--- config.mk ---
export PLATFORM = asap7
export DESIGN_NAME = wb_master_bridge_flat
export DESIGN_NICKNAME = d
export VERILOG_FILES = /design/src/rtl/wb_master_bridge_if.sv /design/src/rtl/wb_master_bridge.sv /design/src/flat_wrapper.sv
export SDC_FILE = /design/constraint.sdc
export NUM_CORES = 1
export LEC_CHECK = 0
export BUFFER_PORTS_ARGS = -buffer_cell BUFx2_ASAP7_75t_R
export CAP_MARGIN = 20
export CORE_UTILIZATION = 55
export CORNER = WC
export CTS_BUF_LIST = BUFx8_ASAP7_75t_R
export CTS_CLUSTER_DIAMETER = 20
export DETAILED_ROUTE_END_ITERATION = 6
export PLACE_DENSITY = 0.87
export RECOVER_POWER = 50
export SYNTH_ARGS = -nofsm -noshare
export SYNTH_HDL_FRONTEND = slang
export SYNTH_SLANG_ARGS = --single-unit
--- constraint.sdc ---
# times in ps, capacitances in fF
create_clock -name wb_clk_i -period 1215 [get_ports wb_clk_i]
set_input_delay 0 -clock wb_clk_i [delete_from_list [all_inputs] [get_ports wb_clk_i]]
set_output_delay 0 -clock wb_clk_i [all_outputs]
set_load 2 [all_outputs]
--- src/rtl/wb_master_bridge_if.sv ---
// Command/response handshake plus Wishbone classic bus bundle for wb_master_bridge.
// The "master" modport is the bridge side; "slave" is the environment (command source + Wishbone slave).
interface wb_master_bridge_if #(
    parameter int AW = 32,
    parameter int DW = 32
) ();
    // Command port
    logic            cmd_valid_i;
    logic            cmd_ready_o;
    logic            cmd_we_i;
    logic [DW/8-1:0] cmd_sel_i;
    logic [AW-1:0]   cmd_adr_i;
    logic [DW-1:0]   cmd_dat_i;

    // Response port
    logic            rsp_valid_o;
    logic            rsp_ready_i;
    logic [DW-1:0]   rsp_dat_o;
    logic            rsp_err_o;

    // Wishbone classic initiator bus
    logic            wbm_cyc_o;
    logic            wbm_stb_o;
    logic            wbm_we_o;
    logic [DW/8-1:0] wbm_sel_o;
    logic [AW-1:0]   wbm_adr_o;
    logic [DW-1:0]   wbm_dat_o;
    logic [DW-1:0]   wbm_dat_i;
    logic            wbm_ack_i;

    modport master (
        input  cmd_valid_i, cmd_we_i, cmd_sel_i, cmd_adr_i, cmd_dat_i,
        output cmd_ready_o,
        output rsp_valid_o, rsp_dat_o, rsp_err_o,
        input  rsp_ready_i,
        output wbm_cyc_o, wbm_stb_o, wbm_we_o, wbm_sel_o, wbm_adr_o, wbm_dat_o,
        input  wbm_dat_i, wbm_ack_i
    );

    modport slave (
        output cmd_valid_i, cmd_we_i, cmd_sel_i, cmd_adr_i, cmd_dat_i,
        input  cmd_ready_o,
        input  rsp_valid_o, rsp_dat_o, rsp_err_o,
        output rsp_ready_i,
        input  wbm_cyc_o, wbm_stb_o, wbm_we_o, wbm_sel_o, wbm_adr_o, wbm_dat_o,
        output wbm_dat_i, wbm_ack_i
    );
endinterface

--- src/rtl/wb_master_bridge.sv ---
// Wishbone classic initiator: one valid/ready command becomes one read or write cycle,
// answered on a valid/ready response port with read data or a timeout error.
module wb_master_bridge #(
    parameter int AW      = 32,
    parameter int DW      = 32,
    parameter int TIMEOUT = 255,
    parameter int TO_W    = 8
) (
    input  logic               wb_clk_i,
    input  logic               wb_rst_ni,
    wb_master_bridge_if.master bus
);

    typedef enum logic [1:0] {
        IDLE = 2'd0,
        BUS  = 2'd1,
        RESP = 2'd2
    } state_t;

    localparam logic [TO_W-1:0] TO_LAST = TO_W'(TIMEOUT - 1);

    state_t          state_q, state_d;
    logic [TO_W-1:0] cnt_q, cnt_d;

    // Every output is a flop; the *_d signals are their next values.
    logic            cmd_ready_q, cmd_ready_d;
    logic            rsp_valid_q, rsp_valid_d;
    logic [DW-1:0]   rsp_dat_q,   rsp_dat_d;
    logic            rsp_err_q,   rsp_err_d;
    logic            cyc_q,       cyc_d;
    logic            we_q,        we_d;
    logic [DW/8-1:0] sel_q,       sel_d;
    logic [AW-1:0]   adr_q,       adr_d;
    logic [DW-1:0]   dat_q,       dat_d;

    always_comb begin
        // NOTE: every signal gets its hold value first so no path through the case leaves it unassigned (no latches).
        state_d     = state_q;
        cnt_d       = cnt_q;
        cmd_ready_d = cmd_ready_q;
        rsp_valid_d = rsp_valid_q;
        rsp_dat_d   = rsp_dat_q;
        rsp_err_d   = rsp_err_q;
        cyc_d       = cyc_q;
        we_d        = we_q;
        sel_d       = sel_q;
        adr_d       = adr_q;
        dat_d       = dat_q;

        unique case (state_q)
            IDLE: begin
                if (bus.cmd_valid_i) begin
                    state_d     = BUS;
                    cnt_d       = '0;
                    cmd_ready_d = 1'b0;
                    cyc_d       = 1'b1;
                    we_d        = bus.cmd_we_i;
                    sel_d       = bus.cmd_sel_i;
                    adr_d       = bus.cmd_adr_i;
                    dat_d       = bus.cmd_dat_i;
                end
            end

            BUS: begin
                // ACK is checked before the timeout so a last-cycle ACK still completes cleanly.
                if (bus.wbm_ack_i) begin
                    state_d     = RESP;
                    cyc_d       = 1'b0;
                    rsp_valid_d = 1'b1;
                    rsp_err_d   = 1'b0;
                    rsp_dat_d   = we_q ? '0 : bus.wbm_dat_i;
                end else if (cnt_q == TO_LAST) begin
                    state_d     = RESP;
                    cyc_d       = 1'b0;
                    rsp_valid_d = 1'b1;
                    rsp_err_d   = 1'b1;
                    rsp_dat_d   = '0;
                end else begin
                    cnt_d = cnt_q + 1'b1;
                end
            end

            RESP: begin
                if (bus.rsp_ready_i) begin
                    state_d     = IDLE;
                    rsp_valid_d = 1'b0;
                    cmd_ready_d = 1'b1;
                end
            end

            default: begin
                state_d     = IDLE;
                cyc_d       = 1'b0;
                rsp_valid_d = 1'b0;
                cmd_ready_d = 1'b1;
            end
        endcase
    end

    always_ff @(posedge wb_clk_i) begin
        // NOTE: reset is synchronous, so it sits inside the clocked branch and all state uses non-blocking assignments.
        if (!wb_rst_ni) begin
            state_q     <= IDLE;
            cnt_q       <= '0;
            cmd_ready_q <= 1'b1;
            rsp_valid_q <= 1'b0;
            rsp_dat_q   <= '0;
            rsp_err_q   <= 1'b0;
            cyc_q       <= 1'b0;
            we_q        <= 1'b0;
            sel_q       <= '0;
            adr_q       <= '0;
            dat_q       <= '0;
        end else begin
            state_q     <= state_d;
            cnt_q       <= cnt_d;
            cmd_ready_q <= cmd_ready_d;
            rsp_valid_q <= rsp_valid_d;
            rsp_dat_q   <= rsp_dat_d;
            rsp_err_q   <= rsp_err_d;
            cyc_q       <= cyc_d;
            we_q        <= we_d;
            sel_q       <= sel_d;
            adr_q       <= adr_d;
            dat_q       <= dat_d;
        end
    end

    // Classic single cycles: STB always tracks CYC.
    assign bus.cmd_ready_o = cmd_ready_q;
    assign bus.rsp_valid_o = rsp_valid_q;
    assign bus.rsp_dat_o   = rsp_dat_q;
    assign bus.rsp_err_o   = rsp_err_q;
    assign bus.wbm_cyc_o   = cyc_q;
    assign bus.wbm_stb_o   = cyc_q;
    assign bus.wbm_we_o    = we_q;
    assign bus.wbm_sel_o   = sel_q;
    assign bus.wbm_adr_o   = adr_q;
    assign bus.wbm_dat_o   = dat_q;

endmodule
--- src/flat_wrapper.sv ---
// flat-port wrapper written by rule: the top's interface ports become plain ports
module wb_master_bridge_flat 
#(
    parameter int AW      = 32,
    parameter int DW      = 32,
    parameter int TIMEOUT = 255,
    parameter int TO_W    = 8
)
  (wb_clk_i, wb_rst_ni, bus_cmd_valid_i, bus_cmd_we_i, bus_cmd_sel_i, bus_cmd_adr_i, bus_cmd_dat_i, bus_cmd_ready_o, bus_rsp_valid_o, bus_rsp_dat_o, bus_rsp_err_o, bus_rsp_ready_i, bus_wbm_cyc_o, bus_wbm_stb_o, bus_wbm_we_o, bus_wbm_sel_o, bus_wbm_adr_o, bus_wbm_dat_o, bus_wbm_dat_i, bus_wbm_ack_i);
  wb_master_bridge_if #(.AW(AW), .DW(DW)) bus_i ();
  input  logic wb_clk_i;
  input  logic wb_rst_ni;
  input wire logic [$bits(bus_i.cmd_valid_i)-1:0] bus_cmd_valid_i;
  input wire logic [$bits(bus_i.cmd_we_i)-1:0] bus_cmd_we_i;
  input wire logic [$bits(bus_i.cmd_sel_i)-1:0] bus_cmd_sel_i;
  input wire logic [$bits(bus_i.cmd_adr_i)-1:0] bus_cmd_adr_i;
  input wire logic [$bits(bus_i.cmd_dat_i)-1:0] bus_cmd_dat_i;
  output wire logic [$bits(bus_i.cmd_ready_o)-1:0] bus_cmd_ready_o;
  output wire logic [$bits(bus_i.rsp_valid_o)-1:0] bus_rsp_valid_o;
  output wire logic [$bits(bus_i.rsp_dat_o)-1:0] bus_rsp_dat_o;
  output wire logic [$bits(bus_i.rsp_err_o)-1:0] bus_rsp_err_o;
  input wire logic [$bits(bus_i.rsp_ready_i)-1:0] bus_rsp_ready_i;
  output wire logic [$bits(bus_i.wbm_cyc_o)-1:0] bus_wbm_cyc_o;
  output wire logic [$bits(bus_i.wbm_stb_o)-1:0] bus_wbm_stb_o;
  output wire logic [$bits(bus_i.wbm_we_o)-1:0] bus_wbm_we_o;
  output wire logic [$bits(bus_i.wbm_sel_o)-1:0] bus_wbm_sel_o;
  output wire logic [$bits(bus_i.wbm_adr_o)-1:0] bus_wbm_adr_o;
  output wire logic [$bits(bus_i.wbm_dat_o)-1:0] bus_wbm_dat_o;
  input wire logic [$bits(bus_i.wbm_dat_i)-1:0] bus_wbm_dat_i;
  input wire logic [$bits(bus_i.wbm_ack_i)-1:0] bus_wbm_ack_i;
  assign bus_i.cmd_valid_i = bus_cmd_valid_i;
  assign bus_i.cmd_we_i = bus_cmd_we_i;
  assign bus_i.cmd_sel_i = bus_cmd_sel_i;
  assign bus_i.cmd_adr_i = bus_cmd_adr_i;
  assign bus_i.cmd_dat_i = bus_cmd_dat_i;
  assign bus_cmd_ready_o = bus_i.cmd_ready_o;
  assign bus_rsp_valid_o = bus_i.rsp_valid_o;
  assign bus_rsp_dat_o = bus_i.rsp_dat_o;
  assign bus_rsp_err_o = bus_i.rsp_err_o;
  assign bus_i.rsp_ready_i = bus_rsp_ready_i;
  assign bus_wbm_cyc_o = bus_i.wbm_cyc_o;
  assign bus_wbm_stb_o = bus_i.wbm_stb_o;
  assign bus_wbm_we_o = bus_i.wbm_we_o;
  assign bus_wbm_sel_o = bus_i.wbm_sel_o;
  assign bus_wbm_adr_o = bus_i.wbm_adr_o;
  assign bus_wbm_dat_o = bus_i.wbm_dat_o;
  assign bus_i.wbm_dat_i = bus_wbm_dat_i;
  assign bus_i.wbm_ack_i = bus_wbm_ack_i;
  wb_master_bridge #(.AW(AW), .DW(DW), .TIMEOUT(TIMEOUT), .TO_W(TO_W)) u_core (.wb_clk_i(wb_clk_i), .wb_rst_ni(wb_rst_ni), .bus(bus_i));
endmodule
After elaboration in Yosys (flattened, before gate mapping). Index checks and enable logic that the tools add are counted.

Reduce and logical (&&, ||, !) cells: 10. Shift-type cells: 0. Add/sub/neg operators: 1. Div/mod/pow operators: 0. $lt $le $gt $ge: 0. Bitwise logic cells: 3. Multiplexer cells: 24. Equality and inequality tests: 8. Multiply operators: 0.

Operators by type and width (number): 2-to-1 mux 32 bit (3); 2-to-1 mux 8 bit (3); case mux 8 bit (2 select lines) (1); AND reduction 3 bit (4); 2-to-1 mux 1 bit (9); case mux 1 bit (3 select lines) (3); adder 8 x 1 -> 8 bit (second input constant) (1); equality test 8 bit (second input constant) (1); 2-to-1 mux 2 bit (4); inequality test 2 bit (second input constant) (4); case mux 2 bit (3 select lines) (1); AND reduction 2 bit (2); AND reduction 4 bit (1); nonzero test 2 bit (2); inequality test 3 x 2 -> 1 bit (second input constant) (1); NOT 1 bit (3); equality test 2 x 1 -> 1 bit (second input constant) (1); equality test 2 bit (second input constant) (1); logical NOT 2 bit (1).

Bits in writable memories: 0. Memories kept: 0. Bits in registers: 115. Bits in latches: 0. Memory bits (read-only): 0.

Longest topological paths before layout. Gate-level depths: netlist of run 1.

Depth in word-level cells: 4. Gate-level depth with buffers: 7. Depth with buffers taken out: 5.

Worst setup path after synthesis of run 1. Ideal clock, no wire load.

Kind: register to register. From: register u_core.cnt_q[5]. To: register u_core.rsp_err_q, in the netlist u_core.bus.rsp_err_o. Path slack: 794.0 ps. Required time: 1186.6 ps. Library setup time: 28.4 ps. Buffers on the path: 1. Stages on the path, launching flop included: 7. Period minus slack after synthesis: 421.0 ps. Arrival time: 392.6 ps. Cell sequence: DFFHQNx1 > OR4x1 > OR5x1 > AO21x2 > BUFx3 > AO221x1 > INVx1.

Word-level cells in the longest chain between the ends: 3.

RTL lines: start, declared (line wb_master_bridge.sv:23) `logic [TO_W-1:0] cnt_q, cnt_d;`; start signal, assigned (line wb_master_bridge.sv:116) `cnt_q <= cnt_d;`; equality test 8 bit (line wb_master_bridge.sv:72) `end else if (cnt_q == TO_LAST) begin`; nonzero test 2 bit (no source line); AND reduction 2 bit (no source line); end signal, assigned (line wb_master_bridge.sv:120) `rsp_err_q <= rsp_err_d;`; end, declared (line wb_master_bridge.sv:29) `logic rsp_err_q, rsp_err_d;`.

Every way passes these cells. A chain may end at the register's enable or synchronous reset.

Worst setup path in the final report of run 1.
From: register u_core.state_q[1]. To: register u_core.sel_q[1], in the netlist u_core.bus.wbm_sel_o[1].

Word-level cells in the longest chain between the ends: 2.

RTL lines: start, declared (line wb_master_bridge.sv:22) `state_t state_q, state_d;`; start signal, assigned (line wb_master_bridge.sv:115) `state_q <= state_d;`; logical NOT 2 bit (line wb_master_bridge.sv:50) `unique case (state_q)`; AND reduction 2 bit (no source line); end signal, assigned (line wb_master_bridge.sv:123) `sel_q <= sel_d;`; end, declared (line wb_master_bridge.sv:32) `logic [DW/8-1:0] sel_q, sel_d;`.

Every way passes these cells.

==> flow_metrics.tcl, run 1 <==
set metrics [dict create \
    num_rows 42 \
    clock_path_buffers 2 \
    drv_slew 0 \
    grt_pass1_wl_mm 2.656 \
    finalClockSkew_ps 5.236 \
    design.die.area_um2 181.5 \
    portBuffers 211 \
    ys_seq_area_share_pct 46.31 \
    hold_violations 0 \
    detail-route-antenna-nets 0 \
    synth_area_leaders "DFFHQNx1 46%, OA211x2 11%, BUFx2 11%" \
    worstPathArrival_ps 642 \
    synth_nets 701 \
    crit_path_top_delay_cell "BUFx2" \
    p_int_mw 0.1789 \
    yosys.area.top_type "DFFHQNx1" \
    switchingPower_mw 0.05584 \
    holdBufCountCts 159 \
    hold_ws_ps 8.377 \
    synth_area_um2 72.42 \
    cpLargestDelayFamily "simple AND/OR/NAND/NOR gates" \
    drt_iter0_drc 92 \
    seqPwrFrac_pct 42.0 \
    start_util_pct 55.78 \
    rsz0062_at_grt "false" \
    min_path_type "in -> reg" \
    place_congestion 0.5803 \
    synth_common_cells "116 x INVx1, 115 x DFFHQNx1, 109 x BUFx2, 71 x OA211x2, 71 x OR2x2" \
    die_y_um 13.47 \
    synth-compound-area-share_pct 19.47 \
    max_cap_viol_count 0 \
    layout.nets 1033 \
    antenna_cells 0 \
    clk_latency_ps 87 \
    synthToLayoutAreaGrowth_pct 40.67 \
    worst_slew_pin_slew_ps 276.0 \
    path_cells "AND3x1 > BUFx2 > OR2x2 > OA211x2" \
    pre_cts_slack_ps 647.8 \
    route.vias.total 6489 \
    fmax_ghz 1.732 \
    powerDensity_mw_per_mm2 2317 \
    fin_ws_ps 637.7 \
    numCtsBuffers 17 \
    cp.required_ps 1279 \
    grt_pass1_vias 5799 \
    tritoncts "built" \
    synthFlopType "DFFHQNx1" \
    async_flop_share_pct 0 \
    worst_slew_margin_rel_pct 13.75 \
    fillers 479 \
    synth_xor_xnor_area_share_pct 0.2215 \
    cpPeakStageDelay_ps 165 \
    cts_htree_levels 4 \
    cp-start-kind "flip-flop" \
    wire_per_inst_um 1.885 \
    ys_types 22 \
    vdd_drop_max_uv 1158 \
    path_buf_inv 1 \
    synth_seq_cells 115 \
    dp_cells 757 \
    cts_setup_buffers 0 \
    power.share.clock_pct 36.3 \
    viasPerCell 6.343 \
    power_frac_comb_pct 21.7 \
    root_buffer "BUFx8" \
    wl_mm 1.928 \
    grt.overflow.total 0 \
    yosysWarnings 1 \
    p_leak_nw 1319 \
    post_cts_resized 0 \
    synth_most_common_cell "INVx1" \
    setup_viol 0 \
    crit_type "reg -> reg" \
    synth_comb_area_leader "buffers and inverters" \
    clkSinkCount 115 \
    fin_setup_tns_ps 0 \
    synthAdderAreaFrac_pct 0 \
    core_region_area_um2 129.8 \
    fin_area_um2 101.9 \
    synthCells 595 \
    gr-usage-all-layers_pct 11.48 \
    synth-simple-area-share_pct 12.64 \
    clk_pin_slew_ps 21 \
    die_w_um 13.47 \
    crit_fanout 51 \
    final_cells 1023 \
    synth_top_area_share_pct 46.31 \
    io_pins 212 \
    end_kind "flip-flop" \
    grt_max_degree 60 \
    drc 0 \
    status "complete, no violations" \
    finalCriticalPeriod_ps 577.3 \
    p_sw_share_pct 23.66 \
    timing.final.crit_share_pct 47.51 \
    place_area_um2 80.16 \
    drive_gt1_share_pct 67.52 \
    dr.pass1.iters 4 \
    dpl.hpwl_mm 1.072 \
    avgSynthCellArea_um2 0.1217 \
]
[metal layers]
layer  track usage, %  up-vias  wire, um
M5              4.294        0        91
M6                  0        0         0
M2              21.85     3288       596
M1                  -     2498         -
M7                  0        -         0
M4              6.624      121       262
M3              23.59      582       978
[per-stage QoR]
step | util (%) | power, mW
finish | 78.47 | 0.2360
global route | 78.47 | 0.2414
CTS | 74.20 | 0.2311
detailed placement | 61.75 | 0.1419
global placement | 61.75 | 0.1412
floorplan | - | 0.1349
[registers in the layout, summed over array words and instances (netlist names)]
register	cells
u_core.bus.wbm_we_o	1
u_core.bus.wbm_sel_o	4
u_core.bus.wbm_cyc_o	1
u_core.bus.rsp_valid_o	1
u_core.bus.cmd_ready_o	1
u_core.state_q	2
u_core.bus.wbm_dat_o	32
u_core.cnt_q	8
u_core.bus.wbm_adr_o	32
u_core.bus.rsp_err_o	1
u_core.bus.rsp_dat_o	32
[cell usage in the layout, fill, tap and decap left out, types with 3 or more instances in the layout]
| cell | n |
|---|---|
| AND2x2 | 7 |
| AND3x1 | 7 |
| AND4x1 | 5 |
| AO21x1 | 6 |
| AO32x1 | 33 |
| BUFx2 | 449 |
| BUFx8 | 24 |
| DFFHQNx1 | 115 |
| INVx1 | 120 |
| NAND2x1 | 3 |
| OA211x2 | 71 |
| OA21x2 | 6 |
| OAI21x1 | 3 |
| OR2x2 | 71 |
| OR3x1 | 4 |
| OR4x1 | 3 |
[path summary, 6_finish.rpt]
kind	startpoint	to	slack, ps	depth (start not counted)
setup / recovery	u_core.state_q[1]$_SDFFE_PN0P_	u_core.bus.wbm_sel_o[1]$_SDFFE_PN0P_	638	4
hold / removal	bus_rsp_ready_i	u_core.bus.rsp_valid_o$_SDFFE_PN0P_	8	5
setup reg to reg	u_core.state_q[1]$_SDFFE_PN0P_	u_core.bus.wbm_sel_o[1]$_SDFFE_PN0P_	638	4
hold reg to reg	u_core.bus.rsp_valid_o$_SDFFE_PN0P_	u_core.bus.rsp_valid_o$_SDFFE_PN0P_	106	2
[layout make-up]
class / instances / area, um^2 / area share (%)
clock buffers: 24 / 4.199 / 4.122
flip-flops and latches: 115 / 33.53 / 32.92
inverters: 116 / 5.074 / 4.981
multi-input cells: 227 / 23.42 / 22.99
repair buffers: 450 / 32.82 / 32.22
clock inverters: 7 / 0.3791 / 0.3721
well taps: 84 / 2.449 / 2.404
[tightest hold or removal path: stages]
cell and delay, ps:
BUFx2 20, BUFx2 25, OA21x2 30, OA21x2 29, NOR2x1 12
[power groups by stage]
| stage | registers, mW | clock network (mW) | logic, mW |
|---|---|---|---|
| after floorplan | 0.101 | 0 | 0.0335 |
| after CTS | 0.0991 | 0.0854 | 0.0467 |
| final | 0.0992 | 0.0857 | 0.0511 |
| after detailed placement | 0.102 | 0 | 0.0402 |
| after global routing | 0.0994 | 0.0889 | 0.0531 |
| after global placement | 0.102 | 0 | 0.0396 |
[logic make-up after synthesis]
family          Yosys count
buf+inv                 253
simple gates            103
xor+xnor                  1
compound gates          123
flops                   115
Note: power is estimated with default switching activity, not from simulation.
==> inputs of run 2 (changes only) <==
Settings changed: CORE_UTILIZATION 55 to 52, PLACE_DENSITY 0.87 to 0.83.
Clock period 1215 ps to 600 ps, I/O delays scaled along.
==> run 2 against run 1 <==
Cell count up 0.49%. Via count shrank 0.57%. Setup slack lost 560 ps. Design area rose by 0.21%. Clock power rose by 97%. Die area is 4.9% higher. Clock-buffer cell count down 1. Total power is 100% higher. Sequential share of layout area down 0.071 points. Utilization decreased by 3.8 points. Largest cell class unchanged. Highest routed layer unchanged.
==> flow_metrics.tcl, run 2 (synthesized netlist as in run 1, its figures left out) <==
set metrics [dict create \
    clk_pin_slew_ps 21 \
    worst_slew_margin_rel_pct 11.64 \
    mostFrequentLayoutCell "BUFx2" \
    cpPeakStageDelay_ps 155 \
    clk_latency_ps 87 \
    io_pins 212 \
    path_buf_inv 2 \
    busiest_layer "M2" \
    grt_use_m2_pct 22.68 \
    die_y_um 13.80 \
    path_cells "INVx1 > AND3x1 > AND3x1 > AO32x1 > BUFx2" \
    most-common-layout-cells "451 x BUFx2, 119 x INVx1, 115 x DFFHQNx1" \
    grt_pass1_vias 5905 \
    grtUsagem4_pct 6.679 \
    dpl.hpwl_mm 1.072 \
    drc 0 \
    grt_max_degree 76 \
    vdd_drop_max_uv 2497 \
    start_util_pct 52.99 \
    wl_m2_um 606 \
    wl_mm 1.938 \
    end_kind "flip-flop" \
    clock_path_buffers 2 \
    drv_slew 0 \
    reg2reg_depth 5 \
    setup_viol 0 \
    viasPerCell 6.276 \
    dr.pass1.iters 6 \
    timing.final.crit_share_pct 87.55 \
    grt_pass1_wl_mm 2.800 \
    portBuffers 211 \
    critPathLaunch "u_core.state_q[0]$_SDFFE_PN0P_" \
    worstPathArrival_ps 595 \
    m4_length_um 280 \
    fin_setup_tns_ps 0 \
    hold_violations 0 \
    cts_htree_levels 4 \
    p_leak_nw 1323 \
    rr_startpoint "u_core.state_q[0]$_SDFFE_PN0P_" \
    core_region_area_um2 136.7 \
    endpoint "u_core.bus.rsp_dat_o[13]$_SDFFE_PN0P_" \
    totalPowerFinal_mw 0.4719 \
    crit_path_frequent_cell "AND3x1" \
    worst_slew_pin_slew_ps 282.8 \
    routed-wl-m3_um 938 \
    route.vias.total 6452 \
    min_path_type "in -> reg" \
    cpLargestDelayFamily "simple AND/OR/NAND/NOR gates" \
    antenna_cells 0 \
    finalClockSkew_ps 4.798 \
    die_w_um 13.80 \
    detail-route-antenna-nets 0 \
    drt_iter0_drc 108 \
    post_cts_resized 0 \
    design.die.area_um2 190.5 \
    status "complete, no violations" \
    finalCriticalPeriod_ps 525.3 \
    cp.depth 5 \
    num_rows 43 \
    max_cap_viol_count 0 \
    gr-usage-all-layers_pct 11.41 \
    layout.nets 1037 \
    tritoncts "built" \
    synthToLayoutAreaGrowth_pct 40.97 \
    clkSinkCount 115 \
    fmax_ghz 1.904 \
    r2r-end "u_core.bus.rsp_dat_o[13]$_SDFFE_PN0P_" \
    rsz0062_at_grt "false" \
    crit_type "reg -> reg" \
    crit_fanout 30 \
    cp-start-kind "flip-flop" \
    place_area_um2 80.32 \
    rrSetupSlack_ps 75 \
    place_congestion 0.5700 \
    cts_setup_buffers 0 \
    wire_per_inst_um 1.885 \
    cp.required_ps 669 \
    fin_area_um2 102.1 \
    fin_ws_ps 74.70 \
    drive_gt1_share_pct 67.73 \
    use_m3_pct 21.80 \
    crit_path_top_delay_cell "AND3x1" \
    holdBufCountCts 159 \
    root_buffer "BUFx8" \
    pre_cts_slack_ps 125.5 \
    fillers 574 \
    grt.overflow.total 0 \
    numCtsBuffers 17 \
    powerDensity_mw_per_mm2 4622 \
]
==> run 2: stage by stage <==
step	instances	utilization, %	hold WS, ps
after floorplan	595	-	17.91
after global placement	760	58.77	36.48
after detailed placement	760	58.77	37.13
after CTS	949	70.48	-38.33
after global routing	1028	74.70	10.02
final	1028	74.70	13.71
==> run 2: worst min-delay path by stage <==
stage	startpoint	endpoint	slack [ps]	depth (start not counted)
2_1_floorplan	bus_rsp_ready_i	u_core.state_q[1]$_SDFFE_PN0P_	18	2
3_3_place_gp	bus_wbm_dat_i[2]	u_core.bus.rsp_dat_o[2]$_SDFFE_PN0P_	36	2
3_5_place_dp	bus_wbm_dat_i[25]	u_core.bus.rsp_dat_o[25]$_SDFFE_PN0P_	37	2
4_1_cts	bus_cmd_dat_i[7]	u_core.bus.wbm_dat_o[7]$_SDFFE_PN0P_	-38	2
5_1_grt	bus_rsp_ready_i	u_core.bus.rsp_valid_o$_SDFFE_PN0P_	10	5
6_report	bus_rsp_ready_i	u_core.bus.rsp_valid_o$_SDFFE_PN0P_	14	5
==> run 2: area by class of cell <==
cell class | count | area, um^2 | share of cell area (%)
Clock inverter | 7 | 0.3937 | 0.3856
Multi-Input combinational cell | 227 | 23.42 | 22.94
Sequential cell | 115 | 33.53 | 32.85
Inverter | 116 | 5.074 | 4.970
Timing Repair Buffer | 454 | 33.14 | 32.46
Tap cell | 86 | 2.508 | 2.456
Clock buffer | 23 | 4.024 | 3.942
==> run 2: worst min-delay path: cells and delay by family <==
family	cells	cell delay (ps)
compound gates	2	61
simple gates	1	13
buf+inv	2	46
==> run 2: layer usage <==
metal  share of wire, %  vias up
M7                    0        -
M3                   48      560
M4                   14      131
M5                  5.7        0
M6                    0        0
M1                    -     2505
M2                   31     3256
==> run 2: power by group <==
group | internal, mW | total, mW | leakage [nW] | switching (mW)
Sequential | 0.196 | 0.201 | 313 | 0.00413
Clock | 0.103 | 0.169 | 80.5 | 0.0659
Combinational | 0.0589 | 0.102 | 930 | 0.0425
Total | 0.358 | 0.472 | 1320 | 0.113
